The PDK used here is IHP SG13G2 with a modified .lib file: the timing, capacitance and power values were changed, while the .lef, .gds and wire RC files are unchanged. All results below are for the modified .lib, and differ from what the original PDK gives.

<file path="src/rtl/imem_loader_if.sv">
// imem_loader_if: control, word-stream and byte-write bus of the instruction memory loader
interface imem_loader_if;
  logic start;
  logic abort;
  logic [9:0] base_addr;
  logic [8:0] word_count;
  logic in_valid;
  logic [31:0] in_word;
  logic in_ready;
  logic mem_we;
  logic [9:0] mem_addr;
  logic [7:0] mem_wdata;
  logic busy;
  logic done;
  logic error;
  logic [8:0] words_written;
  modport master (
    output start, abort, base_addr, word_count, in_valid, in_word,
    input in_ready, mem_we, mem_addr, mem_wdata, busy, done, error, words_written
  );
  modport slave (
    input start, abort, base_addr, word_count, in_valid, in_word,
    output in_ready, mem_we, mem_addr, mem_wdata, busy, done, error, words_written
  );
endinterface

</file>
<file path="src/rtl/imem_loader.sv">
// imem_loader: streams 32-bit words into a 1024x8 instruction memory as big-endian bytes
module imem_loader (
  input logic CLK,
  input logic RESET,
  imem_loader_if.slave bus
);
  typedef enum logic [2:0] {IDLE, WAIT_WORD, WRITE, DONE, ERR} state_t;
  state_t state;
  logic [1:0] idx;
  logic [9:0] addr;
  logic [8:0] cnt;
  logic [8:0] ww;
  logic [31:0] word;
  logic [11:0] end_addr;
  assign end_addr = {2'b00, bus.base_addr} + {1'b0, bus.word_count, 2'b00};
  always_ff @(posedge CLK)
    if (RESET) begin
      state <= IDLE;
      idx <= 2'd0;
      addr <= 10'd0;
      cnt <= 9'd0;
      ww <= 9'd0;
      word <= 32'd0;
    end else if (bus.abort && state != IDLE) state <= IDLE;
    else case (state)
      IDLE: if (bus.start) begin
        if (bus.base_addr[1:0] != 2'd0 || end_addr > 12'd1024) state <= ERR;
        else begin
          state <= (bus.word_count == 9'd0) ? DONE : WAIT_WORD;
          addr <= bus.base_addr;
          cnt <= bus.word_count;
          ww <= 9'd0;
          idx <= 2'd0;
        end
      end
      WAIT_WORD: if (bus.in_valid) begin
        word <= bus.in_word;
        idx <= 2'd0;
        state <= WRITE;
      end
      WRITE: begin
        idx <= idx + 2'd1;
        if (idx == 2'd3) begin
          ww <= ww + 9'd1;
          addr <= addr + 10'd4;
          state <= (ww + 9'd1 == cnt) ? DONE : WAIT_WORD;
        end
      end
      default: state <= IDLE;
    endcase
  // All outputs are decoded from registers only; the byte lane follows idx.
  assign bus.in_ready = state == WAIT_WORD;
  assign bus.mem_we = state == WRITE;
  assign bus.busy = state != IDLE;
  assign bus.done = state == DONE;
  assign bus.error = state == ERR;
  assign bus.words_written = ww;
  assign bus.mem_addr = addr + {8'd0, idx};
  assign bus.mem_wdata = idx == 2'd0 ? word[31:24] : idx == 2'd1 ? word[23:16] :
                         idx == 2'd2 ? word[15:8] : word[7:0];
endmodule

</file>
<file path="src/flat_wrapper.sv">
// flat-port wrapper written by rule: the top's interface ports become plain ports
module imem_loader_flat 
  (CLK, RESET, bus_start, bus_abort, bus_base_addr, bus_word_count, bus_in_valid, bus_in_word, bus_in_ready, bus_mem_we, bus_mem_addr, bus_mem_wdata, bus_busy, bus_done, bus_error, bus_words_written);
  imem_loader_if bus_i ();
  input logic CLK;
  input logic RESET;
  input wire logic [$bits(bus_i.start)-1:0] bus_start;
  input wire logic [$bits(bus_i.abort)-1:0] bus_abort;
  input wire logic [$bits(bus_i.base_addr)-1:0] bus_base_addr;
  input wire logic [$bits(bus_i.word_count)-1:0] bus_word_count;
  input wire logic [$bits(bus_i.in_valid)-1:0] bus_in_valid;
  input wire logic [$bits(bus_i.in_word)-1:0] bus_in_word;
  output wire logic [$bits(bus_i.in_ready)-1:0] bus_in_ready;
  output wire logic [$bits(bus_i.mem_we)-1:0] bus_mem_we;
  output wire logic [$bits(bus_i.mem_addr)-1:0] bus_mem_addr;
  output wire logic [$bits(bus_i.mem_wdata)-1:0] bus_mem_wdata;
  output wire logic [$bits(bus_i.busy)-1:0] bus_busy;
  output wire logic [$bits(bus_i.done)-1:0] bus_done;
  output wire logic [$bits(bus_i.error)-1:0] bus_error;
  output wire logic [$bits(bus_i.words_written)-1:0] bus_words_written;
  assign bus_i.start = bus_start;
  assign bus_i.abort = bus_abort;
  assign bus_i.base_addr = bus_base_addr;
  assign bus_i.word_count = bus_word_count;
  assign bus_i.in_valid = bus_in_valid;
  assign bus_i.in_word = bus_in_word;
  assign bus_in_ready = bus_i.in_ready;
  assign bus_mem_we = bus_i.mem_we;
  assign bus_mem_addr = bus_i.mem_addr;
  assign bus_mem_wdata = bus_i.mem_wdata;
  assign bus_busy = bus_i.busy;
  assign bus_done = bus_i.done;
  assign bus_error = bus_i.error;
  assign bus_words_written = bus_i.words_written;
  imem_loader u_core (.CLK(CLK), .RESET(RESET), .bus(bus_i));
endmodule
</file>
<file path="config.mk">
export PLATFORM = ihp-sg13g2
export DESIGN_NAME = imem_loader_flat
export DESIGN_NICKNAME = d
export VERILOG_FILES = /design/src/rtl/imem_loader_if.sv /design/src/rtl/imem_loader.sv /design/src/flat_wrapper.sv
export SDC_FILE = /design/constraint.sdc
export NUM_CORES = 1
export LEC_CHECK = 0
export BUFFER_PORTS_ARGS = -buffer_cell sg13g2_buf_2
export CAP_MARGIN = 20
export CORE_UTILIZATION = 40
export CTS_CLUSTER_DIAMETER = 40
export CTS_CLUSTER_SIZE = 8
export DETAILED_ROUTE_END_ITERATION = 10
export LIB_FILES = /design/modified/sg13g2_stdcell_typ_1p20V_25C.lib
export PLACE_DENSITY_LB_ADDON = 0.1
export SETUP_SLACK_MARGIN = 0.5
export SYNTH_ARGS = -nofsm -noshare
export SYNTH_HDL_FRONTEND = slang
export SYNTH_SLANG_ARGS = --single-unit
</file>
<file path="constraint.sdc">
create_clock -name CLK -period 4.5 [get_ports CLK]
set_clock_uncertainty 0.2 [all_clocks]
set_input_delay 0.45 -clock CLK [delete_from_list [all_inputs] [get_ports CLK]]
set_output_delay 0.45 -clock CLK [all_outputs]
set_load 0.02 [all_outputs]
</file>
<file path="ihp-sg13g2_excerpts/config.mk">
# From ihp-sg13g2/config.mk (excerpt)
# A value set with ?= is a default, which the design's own settings replace.
export DONT_USE_CELLS += \
sg13g2_lgcp_1 \
sg13g2_sighold \
sg13g2_slgcp_1 \
sg13g2_dfrbp_2
export MIN_ROUTING_LAYER    ?= Metal2
export MAX_ROUTING_LAYER    ?= Metal5
</file>
<file path="ihp-sg13g2_excerpts/tech.lef">
# From ihp-sg13g2/lef/sg13g2_tech.lef (excerpt)
LAYER Metal1
  TYPE ROUTING ;
  DIRECTION HORIZONTAL ;
  PITCH 0.42 ;
  WIDTH 0.16 ;
END Metal1
LAYER Metal2
  TYPE ROUTING ;
  DIRECTION VERTICAL ;
  PITCH 0.48 ;
  WIDTH 0.20 ;
END Metal2
LAYER Metal3
  TYPE ROUTING ;
  DIRECTION HORIZONTAL ;
  PITCH 0.42 ;
  WIDTH 0.20 ;
END Metal3
LAYER Metal4
  TYPE ROUTING ;
  DIRECTION VERTICAL ;
  PITCH 0.48 ;
  WIDTH 0.20 ;
END Metal4
LAYER Metal5
  TYPE ROUTING ;
  DIRECTION HORIZONTAL ;
  PITCH 0.42 ;
  WIDTH 0.20 ;
END Metal5
# From ihp-sg13g2/lef/sg13g2_stdcell.lef (excerpt)
SITE CoreSite
  CLASS CORE ;
  SIZE 0.48 BY 3.78 ;
END CoreSite
</file>
<file path="ihp-sg13g2_excerpts/setRC.tcl">
# From ihp-sg13g2/setRC.tcl (excerpt)
# kohm/um and pF/um, for estimates until the routed wires are extracted.
set_layer_rc -layer Metal2 -resistance 2.53519E-03 -capacitance 1.69121E-04
set_layer_rc -layer Metal3 -resistance 1.54329E-03 -capacitance 1.82832E-04
set_layer_rc -layer Metal4 -resistance 6.31424E-04 -capacitance 1.66454E-04
set_layer_rc -layer Metal5 -resistance 6.84051E-04 -capacitance 8.57431E-05
set_wire_rc -signal -resistance 2.07259E-03 -capacitance 1.73072E-04
set_wire_rc -clock -resistance 2.48603E-03 -capacitance 1.44812E-04
</file>
<file path="ihp-sg13g2_excerpts/modified/cells.lib">
/* modified .lib (not the original values) */
/* Excerpt of the modified library that the flow read. It holds, for a selection of cell families,
   the type with the most total area after synthesis of run 1. Some cells of the worst setup path
   after synthesis of run 1 are included. Delay tables are given for some arcs of that path, cut to
   the rows and columns near its slews and loads. Where several tables fit an arc's edges, the
   slowest sets its delay; tables that set no delay on this path are left out. Further tables are
   examples, with their first few index points only. Everything else is left out. */
/* /design/modified/sg13g2_stdcell_typ_1p20V_25C.lib (modified) */
library (sg13g2_stdcell_typ_1p20V_25C) {
  delay_model : table_lookup;
  capacitive_load_unit (1,pf);
  leakage_power_unit : "1pW";
  time_unit : "1ns";
  voltage_unit : "1V";
  input_threshold_pct_fall : 50;
  input_threshold_pct_rise : 50;
  nom_voltage : 1.2;
  output_threshold_pct_fall : 50;
  output_threshold_pct_rise : 50;
  slew_lower_threshold_pct_fall : 20;
  slew_lower_threshold_pct_rise : 20;
  slew_upper_threshold_pct_fall : 80;
  slew_upper_threshold_pct_rise : 80;
  power_lut_template (POWER_7x7ds1) {
    variable_1 : input_transition_time;
    variable_2 : total_output_net_capacitance;
  }
  lu_table_template (TIMING_DELAY_7x7ds1) {
    variable_1 : input_net_transition;
    variable_2 : total_output_net_capacitance;
  }
  power_lut_template (passive_POWER_7x1ds1) {
    variable_1 : input_transition_time;
  }
  cell (sg13g2_a21oi_1) {
    area : 9.072;
    cell_leakage_power : 178.584;
    pin (Y) {
      direction : "output";
      function : "!((A1*A2)+B1)";
      internal_power () {
        related_pin : "B1";
        rise_power (POWER_7x7ds1) {
          index_1 ("0.0186, 0.0966, 0.174");
          index_2 ("0.001, 0.0234, 0.039");
          values ( \
            "0.0029985, 0.00359676, 0.00354158", \
            "0.00291902, 0.00326401, 0.00332823", \
            "0.00312493, 0.00316166, 0.00324122" \
          );
        }
      }
    }
    pin (A1) {
      direction : "input";
      capacitance : 0.00437018;
    }
    pin (A2) {
      direction : "input";
      capacitance : 0.00442176;
    }
    pin (B1) {
      direction : "input";
      capacitance : 0.00417352;
    }
  }
  cell (sg13g2_a221oi_1) {
    area : 14.5152;
    pin (Y) {
      direction : "output";
      function : "!((A1*A2)+(B1*B2)+C1)";
      timing () {
        related_pin : "B1";
        timing_sense : negative_unate;
        timing_type : combinational;
        when : "(A1 * !A2 * B2 * !C1)";
        cell_rise (TIMING_DELAY_7x7ds1) {
          index_1 ("0.0186, 0.0966");
          index_2 ("0.001, 0.0234, 0.039");
          values ( \
            "0.153651, 0.476934, 0.698397", \
            "0.196589, 0.52478, 0.747204" \
          );
        }
      }
    }
    pin (A1) {
      direction : "input";
      capacitance : 0.0043015;
    }
    pin (A2) {
      direction : "input";
      capacitance : 0.00435358;
    }
    pin (B1) {
      direction : "input";
      capacitance : 0.00424057;
    }
    pin (B2) {
      direction : "input";
      capacitance : 0.00437986;
    }
    pin (C1) {
      direction : "input";
      capacitance : 0.00414106;
    }
  }
  cell (sg13g2_and2_1) {
    area : 9.072;
    cell_leakage_power : 191.278;
    pin (X) {
      direction : "output";
      function : "(A*B)";
      timing () {
        related_pin : "B";
        timing_sense : positive_unate;
        timing_type : combinational;
        cell_rise (TIMING_DELAY_7x7ds1) {
          index_1 ("0.0186, 0.0966");
          index_2 ("0.001, 0.0234, 0.039");
          values ( \
            "0.0956669, 0.188604, 0.247451", \
            "0.137406, 0.231409, 0.290331" \
          );
        }
      }
    }
    pin (A) {
      direction : "input";
      capacitance : 0.00340703;
    }
    pin (B) {
      direction : "input";
      capacitance : 0.0033984;
    }
  }
  cell (sg13g2_buf_1) {
    area : 7.2576;
    cell_leakage_power : 108.111;
    pin (X) {
      direction : "output";
      function : "A";
    }
    pin (A) {
      direction : "input";
      capacitance : 0.00242183;
    }
  }
  cell (sg13g2_buf_4) {
    area : 14.5152;
    pin (X) {
      direction : "output";
      function : "A";
      timing () {
        related_pin : "A";
        timing_sense : positive_unate;
        timing_type : combinational;
        cell_fall (TIMING_DELAY_7x7ds1) {
          index_1 ("0.0186, 0.0966, 0.174, 0.3294, 0.6408");
          index_2 ("0.001, 0.0936");
          values ( \
            "0.0942913, 0.191235", \
            "0.150766, 0.249233", \
            "0.188033, 0.28965", \
            "0.241062, 0.349994", \
            "0.311134, 0.43416" \
          );
        }
      }
    }
    pin (A) {
      direction : "input";
      capacitance : 0.0039613;
    }
  }
  cell (sg13g2_dfrbpq_1) {
    area : 48.9888;
    cell_leakage_power : 806.615;
    pin (Q) {
      direction : "output";
      function : "IQ";
      timing () {
        related_pin : "CLK";
        timing_sense : non_unate;
        timing_type : rising_edge;
        cell_rise (TIMING_DELAY_7x7ds1) {
          index_1 ("0.0186, 0.0966, 0.174");
          index_2 ("0.001, 0.0234, 0.039");
          values ( \
            "0.312624, 0.443112, 0.529744", \
            "0.387766, 0.519404, 0.606268", \
            "0.439104, 0.5705, 0.657342" \
          );
        }
      }
    }
    pin (CLK) {
      direction : "input";
      capacitance : 0.00293586;
      internal_power () {
        rise_power (passive_POWER_7x1ds1) {
          index_1 ("0.0186, 0.0966");
          values ( \
            "0.0142504, 0.013752" \
          );
        }
      }
    }
    pin (D) {
      direction : "input";
      capacitance : 0.0015048;
    }
    pin (RESET_B) {
      direction : "input";
      capacitance : 0.00539186;
    }
    ff (IQ,IQN) {
      clear : "RESET_B'";
      clocked_on : "CLK";
      next_state : "D";
    }
  }
  cell (sg13g2_inv_1) {
    area : 5.4432;
    cell_leakage_power : 55.4428;
    pin (Y) {
      direction : "output";
      function : "!(A)";
      timing () {
        related_pin : "A";
        timing_sense : negative_unate;
        timing_type : combinational;
        cell_rise (TIMING_DELAY_7x7ds1) {
          index_1 ("0.0186, 0.0966");
          index_2 ("0.001, 0.0234, 0.039");
          values ( \
            "0.0246776, 0.101876, 0.153764", \
            "0.0478001, 0.152855, 0.20681" \
          );
        }
      }
    }
    pin (A) {
      direction : "input";
      capacitance : 0.00375636;
    }
  }
  cell (sg13g2_mux2_1) {
    area : 18.144;
    pin (X) {
      direction : "output";
      function : "(!S*A0)+(S*A1)";
      timing () {
        related_pin : "S";
        timing_sense : negative_unate;
        timing_type : combinational;
        when : "(A0 * !A1)";
        cell_rise (TIMING_DELAY_7x7ds1) {
          index_1 ("0.0186, 0.0966, 0.174");
          index_2 ("0.001, 0.0234");
          values ( \
            "0.1953, 0.312319", \
            "0.251578, 0.368773", \
            "0.286578, 0.403729" \
          );
        }
      }
    }
    pin (A0) {
      direction : "input";
      capacitance : 0.00375374;
    }
    pin (A1) {
      direction : "input";
      capacitance : 0.00389422;
    }
    pin (S) {
      direction : "input";
      capacitance : 0.00681792;
    }
  }
  cell (sg13g2_mux4_1) {
    area : 38.1024;
    cell_leakage_power : 381.279;
    pin (X) {
      direction : "output";
      function : "(A0*(!S0*!S1))+(A1*(S0*!S1))+(A2*(!S0*S1))+(A3*(S0*S1))";
    }
    pin (A0) {
      direction : "input";
      capacitance : 0.00375624;
    }
    pin (A1) {
      direction : "input";
      capacitance : 0.00372565;
    }
    pin (A2) {
      direction : "input";
      capacitance : 0.00375442;
    }
    pin (A3) {
      direction : "input";
      capacitance : 0.00383779;
    }
    pin (S0) {
      direction : "input";
      capacitance : 0.0111359;
    }
    pin (S1) {
      direction : "input";
      capacitance : 0.00677437;
    }
  }
  cell (sg13g2_nand2_1) {
    area : 7.2576;
    cell_leakage_power : 72.3086;
    pin (Y) {
      direction : "output";
      function : "!(A*B)";
      timing () {
        related_pin : "A";
        timing_sense : negative_unate;
        timing_type : combinational;
        cell_rise (TIMING_DELAY_7x7ds1) {
          index_1 ("0.0186, 0.0966, 0.174");
          index_2 ("0.001, 0.0234");
          values ( \
            "0.027716, 0.10597", \
            "0.0533208, 0.158006", \
            "0.0660987, 0.199236" \
          );
        }
      }
      internal_power () {
        related_pin : "B";
        rise_power (POWER_7x7ds1) {
          index_1 ("0.0186, 0.0966, 0.174");
          index_2 ("0.001, 0.0234");
          values ( \
            "0.00226342, 0.00243461", \
            "0.00208641, 0.00227666", \
            "0.0022214, 0.0022051" \
          );
        }
      }
    }
    pin (A) {
      direction : "input";
      capacitance : 0.00438661;
    }
    pin (B) {
      direction : "input";
      capacitance : 0.00452674;
    }
  }
  cell (sg13g2_nor2_1) {
    area : 7.2576;
    cell_leakage_power : 87.0697;
    pin (Y) {
      direction : "output";
      function : "!(A+B)";
      timing () {
        related_pin : "A";
        timing_sense : negative_unate;
        timing_type : combinational;
        cell_rise (TIMING_DELAY_7x7ds1) {
          index_1 ("0.0186, 0.0966");
          index_2 ("0.001, 0.0234");
          values ( \
            "0.0515959, 0.212688", \
            "0.080701, 0.250969" \
          );
        }
      }
    }
    pin (A) {
      direction : "input";
      capacitance : 0.00316231;
    }
    pin (B) {
      direction : "input";
      capacitance : 0.00303582;
    }
  }
  cell (sg13g2_o21ai_1) {
    area : 9.072;
    cell_leakage_power : 138.038;
    pin (Y) {
      direction : "output";
      function : "!((A1+A2)*B1)";
      timing () {
        related_pin : "A1";
        timing_sense : negative_unate;
        timing_type : combinational;
        cell_fall (TIMING_DELAY_7x7ds1) {
          index_1 ("0.3294, 0.6408, 1.263");
          index_2 ("0.001, 0.0234");
          values ( \
            "0.205105, 0.46837", \
            "0.253169, 0.604363", \
            "0.306796, 0.796961" \
          );
        }
      }
    }
    pin (A1) {
      direction : "input";
      capacitance : 0.00458531;
    }
    pin (A2) {
      direction : "input";
      capacitance : 0.00454322;
    }
    pin (B1) {
      direction : "input";
      capacitance : 0.0043651;
    }
  }
  cell (sg13g2_or2_1) {
    area : 9.072;
    cell_leakage_power : 153.959;
    pin (X) {
      direction : "output";
      function : "(A+B)";
      timing () {
        related_pin : "B";
        timing_sense : positive_unate;
        timing_type : combinational;
        cell_fall (TIMING_DELAY_7x7ds1) {
          index_1 ("0.0186, 0.0966, 0.174");
          index_2 ("0.001, 0.0234");
          values ( \
            "0.129885, 0.2277", \
            "0.178145, 0.277268", \
            "0.212374, 0.313784" \
          );
        }
      }
    }
    pin (A) {
      direction : "input";
      capacitance : 0.00357969;
    }
    pin (B) {
      direction : "input";
      capacitance : 0.00333082;
    }
  }
  cell (sg13g2_tiehi) {
    area : 7.2576;
    cell_leakage_power : 74.3246;
    pin (L_HI) {
      direction : "output";
      function : "1";
    }
  }
  cell (sg13g2_xnor2_1) {
    area : 14.5152;
    cell_leakage_power : 241.511;
    pin (Y) {
      direction : "output";
      function : "!(A^B)";
      timing () {
        related_pin : "A";
        timing_sense : non_unate;
        timing_type : combinational;
        cell_rise (TIMING_DELAY_7x7ds1) {
          index_1 ("0.0186, 0.0966");
          index_2 ("0.001, 0.0234");
          values ( \
            "0.097369, 0.333683", \
            "0.146669, 0.391264" \
          );
        }
      }
    }
    pin (A) {
      direction : "input";
      capacitance : 0.00640884;
    }
    pin (B) {
      direction : "input";
      capacitance : 0.00580067;
    }
  }
}
</file>
(results with the modified .lib)
### Cells and area after synthesis of run 1, for the excerpt's cell types

Cells by type:

| library cell | count | area (um2) |
|---|---|---|
| dfrbpq_1 | 65 | 3184.3 |
| nand2_1 | 101 | 733.0 |
| a21oi_1 | 56 | 508.0 |
| o21ai_1 | 37 | 335.7 |
| mux4_1 | 8 | 304.8 |
| nor2_1 | 36 | 261.3 |
| and2_1 | 23 | 208.7 |
| buf_1 | 28 | 203.2 |
| mux2_1 | 11 | 199.6 |
| xnor2_1 | 13 | 188.7 |
| a221oi_1 | 9 | 130.6 |
| inv_1 | 22 | 119.8 |
| buf_4 | 4 | 58.1 |
| or2_1 | 5 | 45.4 |
| tiehi | 1 | 7.3 |
| other types (17) | 91 | 997.8 |
| total | 510 | 7486.1 |

### Cell delays on the worst setup path before layout of run 1

No wires, ideal clock.

| start of the path | value |
|---|---|
| path type | in2reg |
| arrival at the input port | 0.4500 ns |

Arc by arc:

| library cell | arc | edge in and out | input transition (ns) | load (pF) | cell delay (ns) | arrival at the output (ns) |
|---|---|---|---|---|---|---|
| buf_4 | A to X | fall to fall | 0.0000 | 0.0261 | 0.1070 | 0.5570 |
| or2_1 | B to X | fall to fall | 0.0515 | 0.0042 | 0.1645 | 0.7216 |
| a221oi_1 | B1 to Y | fall to rise | 0.0486 | 0.0126 | 0.3379 | 1.0595 |
| o21ai_1 | A1 to Y | rise to fall | 0.3614 | 0.0068 | 0.2800 | 1.3395 |
| mux2_1 | S to X | fall to fall | 0.1841 | 0.0043 | 0.2921 | 1.6315 |
| a221oi_1 | B2 to Y | fall to rise | 0.0726 | 0.0165 | 0.4289 | 2.0604 |
| a21oi_2 | A1 to Y | rise to fall | 0.4414 | 0.0243 | 0.3389 | 2.3993 |
| buf_4 | A to X | fall to fall | 0.2535 | 0.0534 | 0.2748 | 2.6741 |
| mux2_1 | S to X | fall to rise | 0.0932 | 0.0035 | 0.2620 | 2.9361 |
| and2_1 | B to X | rise to rise | 0.0651 | 0.0015 | 0.1226 | 3.0588 |

| at the end point | value |
|---|---|
| arrival | 3.0588 ns |
| required time | 4.0565 ns |
| setup slack | 0.9978 ns |

(results with the modified .lib)
==> results of run 1 <==
==> per-stage QoR <==
step / std cells / utilization, %
after floorplan: 574 / -
after global placement: 660 / 48.1
after detailed placement: 660 / 48.1
after CTS: 714 / 53.1
after global routing: 717 / 53.3
final: 717 / 53.3
==> state kept, by name, indices dropped and copies added (netlist names) <==
| signal | count |
|---|---|
| u_core.state | 3 |
| u_core.word | 32 |
| u_core.addr | 10 |
| u_core.bus.words_written | 9 |
| u_core.cnt | 9 |
| u_core.idx | 2 |
==> metal layers <==
| layer | global-route usage (%) | routed length (um) | share of wire [%] | up-vias |
|---|---|---|---|---|
| Metal1 | - | - | - | 2135 |
| Metal3 | 12.2 | 7130 | 43 | 59 |
| Metal4 | 0 | 255 | 1.5 | 0 |
| Metal5 | 0 | 0 | 0 | - |
| Metal2 | 19.7 | 9070 | 55 | 1793 |
==> where the power goes <==
part	total, uW	switching, uW	internal, uW
logic	342	206	136
clock network	540	185	354
registers	1100	22.8	1080
==> synth_stat cells (9+ instances only) <==
cell type / n
xor2_1: 12
o21ai_1: 37
nand3_1: 10
mux2_1: 11
xnor2_1: 13
buf_1: 28
a221oi_1: 9
nand2_1: 101
a21oi_1: 56
dfrbpq_1: 65
inv_1: 22
nor2_1: 36
and2_1: 23
nor3_1: 25
==> worst paths after layout <==
kind	slack, ns	to	cells after the start	start
worst max-delay path	0.95	u_core.addr[5]	11	bus_word_count[1]
worst min-delay path	0.03	u_core.word[6]	3	bus_in_word[6]
worst max register to register	1.02	u_core.state[1]	8	u_core.bus.words_written[0]
worst min register to register	0.44	u_core.word[13]	2	u_core.word[13]
==> cells by family after synthesis <==
family          count (synthesis)
mux                            19
xor+xnor                       25
compound gates                112
buf+inv                        59
simple gates                  229
other cells                     1
flops                          65
==> cells in the final DEF (no fill, tap or decap) <==
cell type	synthesis	layout
a22oi_1	4	4
nand2_1	101	101
dlygate4sd3_1	0	25
mux4_1	8	8
nor4_2	1	1
a21oi_1	56	56
or3_1	1	1
buf_1	28	34
mux2_1	11	11
buf_8	1	16
buf_4	4	1
xor2_1	12	12
nand3b_1	2	2
dfrbpq_1	65	65
nor2_1	36	36
nand4_1	8	8
and2_1	23	23
nor4_1	4	4
nor2b_1	2	2
or4_1	1	1
buf_2	4	104
tiehi	1	65
or2_1	5	5
xnor2_1	13	13
nand2b_1	7	7
o21ai_1	37	37
nor3_1	25	25
a221oi_1	9	9
nand3_1	10	10
a21o_1	5	5
and3_1	3	3
a21oi_2	1	1
inv_1	22	22
==> final cells by class <==
cell class	instances	area share, %
inverters	22	1.24
tie cells	65	4.90
repair buffers	148	15.2
flip-flops and latches	65	33.1
clock buffers	32	5.49
multi-input cells	385	40.1
==> repair_timing <==
action                                  4_1_cts  5_1_grt
hold buffers                                 22        3
endpoints found under the setup margin        0        0
hold endpoints to repair                     22        3
==> worst max-delay path, stage by stage <==
cell and delay [ns]:
buf_2 0.17, or2_1 0.21, a221oi_1 0.39, o21ai_1 0.30, mux2_1 0.30, a221oi_1 0.49, a21oi_2 0.41, buf_2 0.34
buf_1 0.30, nand3b_1 0.13, o21ai_1 0.12
==> run_results.csv, run 1 <==
group,metric,value,unit
placement,hpwl,13.0,mm
global_route,grt_pass1_vias,4024,
placement,placed_area,0.00868,mm2
drt,ant_nets,0,
logic_synthesis,synth_cells,510,
placement,portBuffers,87,
global_route,grt_max_degree,17,
drt,routed_wl,16.5,mm
logic_synthesis,synthTopCellsByArea,"dfrbpq_1 43%, nand2_1 9.8%, a21oi_1 6.8%",
logic_synthesis,synth_simple_gate_area_share,25.3,%
floorplanning,die_h,172,um
floorplanning,die-area,0.0295,mm2
logic_synthesis,yosysWarnings,1,
critical_path,arrival,3.62,ns
logic_synthesis,synth_area_leader_cell,"dfrbpq_1",
floorplanning,fp.dieW,172,um
drt,drcViolationCount,0,
final_layout,fin_nets,760,
drt,viasPerCell,5.56,
clock_network,clock_path_buffers,2,
logic_synthesis,synth-compound-area-share,14.6,%
logic_synthesis,synthFlopType,"dfrbpq_1",
clock_network,clk_pin_slew,0.06,ns
drt,vias,3987,
clock_network,cts.sinks,65,
timing,holdWs,0.0272,ns
timing,max-slew-margin-rel,61.0,%
logic_synthesis,netlist_area,0.00749,mm2
timing,fin_crit,3.55,ns
final_layout,multiInputGateArea,0.00385,mm2
drt,avgRoutedWirePerCell,23.0,um
timing,setup_violations,0,
logic_synthesis,muxShareOfSynthArea,6.74,%
clock_network,h-tree-depth,4,
power,p_per_area,206,mW/mm2
critical_path,cp-start-kind,"input pin",
floorplanning,ios,88,
timing,min_period_over_period,78.8,%
clock_network,cts_root_buf,"buf_4",
floorplanning,fp-row-count,35,
timing,fmax,0.282,GHz
logic_synthesis,ys_ff_latch,65,
placement,pre_cts_ws,0.401,ns
floorplanning,tapCellCount,0,
timing,rsz0062_at_grt,"false",
drt,dr.pass1.iters,4,
final_layout,diodes,0,
final_layout,fin_area,0.00962,mm2
logic_synthesis,ys_types,32,
floorplanning,initial_core_util,41.5,%
timing,finalMaxSlewViolations,0,
timing,drv_fanout,1,
clock_network,cts_resized,0,
critical_path,worstSetupPathType,"input pin to flip-flop",
power,leakagePower,0.717,uW
critical_path,required,4.57,ns
critical_path,cp_max_fo,8,
global_route,grtUsageTotal,7.79,%
final_layout,fillCellCount,1057,
critical_path,end_kind,"flip-flop",
timing,setup-tns-final,0,ns
logic_synthesis,synth_comb_area_leader,"simple AND/OR/NAND/NOR gates",
logic_synthesis,synthDominantCellAreaShare,42.5,%
floorplanning,core-area,0.0180,mm2
outcome,violations,"fanout limit",
final_layout,drive_gt1_share,17.2,%
power,power,1980,uW
job,drv_cap,0,
drt,drt_iter0_markers,249,
power,ir_drop,2780,uV
logic_synthesis,syn_avg_cell_area,14.7,um2
timing,hold_viol,0,
global_route,grt_pass1_wl,26.1,mm
timing,tightest_slew,0.977,ns
worst_hold_path,hold_class,"input pin to flip-flop",
outcome,status,"finished with violations",
placement,gp_congestion,0.492,
final_layout,area_delta_synth_final,28.5,%
global_route,gr-total-overflow,0,
final_layout,seq_area,0.00318,mm2
clock_network,cts_inserted_buffers,17,
timing,finalWorstSetupSlack,0.952,ns
global_route,grt_antenna_before_repair,0,
logic_synthesis,yosysSeqAreaShare,42.5,%
clock_network,cts_setup_buffers,0,
logic_synthesis,yosys.area_share.xor_xnor,4.85,%
clock_network,cts_tree,"done",
clock_network,clk_latency,0.55,ns
(Power assumes the default switching activity.)
==> run 2: changes to the inputs <==
==> constraint.sdc (replaced) <==
create_clock -name CLK -period 2.9 [get_ports CLK]
set_clock_uncertainty 0.2 [all_clocks]
set_input_delay 0.29 -clock CLK [delete_from_list [all_inputs] [get_ports CLK]]
set_output_delay 0.29 -clock CLK [all_outputs]
set_load 0.02 [all_outputs]
(results with the modified .lib)
==> run 2 against run 1 <==
Compared with the run above:
- the run still ends with fanout limit unresolved
- clock power increased by 54%
- non-clock buffer count up 116
- total power grew 64%
- die area did not move
- critical path type is now flip-flop to flip-flop
- critical endpoint is now u_core.addr[9]
- largest cell class unchanged
- highest routed layer unchanged
==> run_results.csv, run 2 (synthesized netlist as in run 1, its figures left out) <==
group,metric,value,unit
clock_network,cts_tree,"done",
global_route,grt_max_degree,17,
timing,fin_crit,2.78,ns
timing,finalMaxSlewViolations,0,
timing,drv_fanout,1,
drt,wl_metal3,7.68,mm
placement,gp_congestion,0.495,
clock_network,cts_root_buf,"buf_4",
critical_path,required,2.92,ns
power,ir_drop,6080,uV
timing,min_period_over_period,95.7,%
worst_hold_path,hold_depth,3,
drt,avgRoutedWirePerCell,22.1,um
floorplanning,tapCellCount,0,
worst_hold_path,hold_class,"input pin to flip-flop",
final_layout,largest_register_ffs,32,
critical_path,r2r_slack,0.12,ns
outcome,status,"finished with violations",
power,power_frac_comb,21.5,%
final_layout,layout_common_cells,"115 x buf_2, 101 x buf_1, 88 x nand2_1",
drt,dr.pass1.iters,4,
critical_path,worstSetupPathType,"flip-flop to flip-flop",
drt,wl_metal4,545,um
clock_network,clock_path_buffers,2,
floorplanning,die_h,172,um
global_route,grtUsageTotal,8.34,%
critical_path,r2r_cells,11,
floorplanning,fp.dieW,172,um
final_layout,top_register,"u_core.word",
power,p_per_area,284,mW/mm2
floorplanning,die-area,0.0295,mm2
final_layout,seq_area,0.00321,mm2
power,power.share.sequential,52.8,%
drt,routed_wl,18.4,mm
critical_path,end_kind,"flip-flop",
global_route,grt_antenna_before_repair,0,
drt,drt_iter0_markers,316,
global_route,grt_pass1_wl,28.4,mm
timing,rsz0062_at_grt,"true",
final_layout,fin_nets,876,
final_layout,area_delta_synth_final,52.7,%
floorplanning,fp-row-count,35,
drt,viasPerCell,5.33,
worst_hold_path,min_to,"u_core.idx[0]",
placement,placed_area,0.00920,mm2
power,leakagePower,0.607,uW
timing,max-slew-margin-rel,85.6,%
critical_path,arrival,2.80,ns
global_route,grt_pass1_vias,4559,
global_route,gr-total-overflow,0,
job,drv_cap,0,
clock_network,h-tree-depth,4,
timing,tightest_slew,0.360,ns
worst_hold_path,worstHoldStart,"RESET",
timing,hold_viol,0,
final_layout,layout_commonest_cell,"buf_2",
drt,wl_metal2,10.2,mm
clock_network,clk_pin_slew,0.06,ns
global_route,metal3_usage,13.1,%
global_route,use_metal2,20.9,%
critical_path,r2r-start,"u_core.addr[3]",
timing,setup_violations,0,
critical_path,cp-start-kind,"flip-flop",
power,swShare,21.3,%
power,clkPwrFrac,25.7,%
global_route,top_usage_layer,"Metal2",
drt,drcViolationCount,0,
final_layout,fillCellCount,960,
placement,hpwl,13.3,mm
critical_path,cp_max_fo,2,
final_layout,drive_gt1_share,28.0,%
outcome,violations,"fanout limit",
clock_network,clk_latency,0.55,ns
timing,holdWs,0.0677,ns
clock_network,cts.sinks,65,
floorplanning,initial_core_util,41.5,%
clock_network,cts_inserted_buffers,17,
power,intPower,2550,uW
floorplanning,ios,88,
final_layout,diodes,0,
critical_path,r2r-end,"u_core.addr[9]",
placement,portBuffers,87,
global_route,metal4_usage,0.108,%
final_layout,multiInputGateArea,0.00410,mm2
final_layout,reg.largest.list,"u_core.word x32, u_core.addr x10",
power,switchingPower,691,uW
drt,vias,4444,
timing,fmax,0.360,GHz
final_layout,fin_area,0.0114,mm2
floorplanning,core-area,0.0180,mm2
drt,ant_nets,0,
## run 2: cell count changes in the layout (fill, tap and decap cells not counted), moves of 14 or more
cell      before  now
buf_8         16   32
dfrbpq_2       0   14
dfrbpq_1      65   51
buf_1         34  101
nor2_1        36   20
nor2_2         0   16
## run 2: critical path, cell delays in order (launching register included)
cell,delay (ns)
dfrbpq_2,0.40
nand3_1,0.17
nor2_2,0.12
and2_2,0.20
nand3_1,0.19
buf_1,0.20
buf_1,0.12
buf_1,0.12
buf_1,0.12
nor3_1,0.16
o21ai_1,0.18
o21ai_1,0.27
## run 2: metal layers
| layer | vias to the layer above | part of all wire (%) |
|---|---|---|
| Metal4 | 0 | 3.0 |
| Metal5 | - | 0 |
| Metal2 | 1978 | 55 |
| Metal3 | 95 | 42 |
| Metal1 | 2371 | - |
## run 2: worst max path at each step
stage,startpoint,endpoint,slack (ns),cells after the start
after global placement,bus_base_addr[3],u_core.addr[9],-0.41,12
final,u_core.addr[3],u_core.addr[9],0.12,11
after global routing,u_core.addr[4],u_core.addr[9],-0.04,11
after floorplan,bus_word_count[1],u_core.cnt[2],-0.36,10
after CTS,bus_base_addr[3],u_core.cnt[8],0.24,12
after detailed placement,bus_base_addr[3],u_core.addr[9],-0.52,11
## run 2: per-stage QoR
| stage | setup WS (ns) | setup TNS (ns) | instances | power, uW | util [%] |
|---|---|---|---|---|---|
| 2_1_floorplan | -0.361 | -8.40 | 574 | 2090 | - |
| 3_3_place_gp | -0.406 | -10.75 | 718 | 2260 | 51.0 |
| 3_5_place_dp | -0.516 | -12.77 | 718 | 2270 | 51.0 |
| 4_1_cts | 0.243 | 0 | 813 | 3160 | 60.8 |
| 5_1_grt | -0.0399 | -0.0399 | 833 | 3360 | 63.4 |
| 6_report | 0.125 | 0 | 833 | 3240 | 63.4 |
## run 2: area by class of cell
| cell class | instances | share of cell area (%) |
|---|---|---|
| Clock buffer | 32 | 4.62 |
| Inverter | 22 | 1.08 |
| Multi-Input combinational cell | 385 | 35.8 |
| Sequential cell | 65 | 28.1 |
| Tie cell | 65 | 4.13 |
| Timing Repair Buffer | 264 | 26.3 |
## run 2: power groups by stage
stage	clock, uW	combinational [uW]	sequential, uW
detailed placement	0	532	1740
floorplan	0	368	1730
CTS	847	605	1710
global route	887	756	1720
global placement	0	527	1740
finish	833	697	1710
## run 2: timing repair
action,in CTS,in global routing
pin swaps,28,30
endpoints found under the hold margin,32,0
gates resized for setup,84,54
hold buffers,32,0
setup buffers,31,20
setup endpoints to repair,84,85
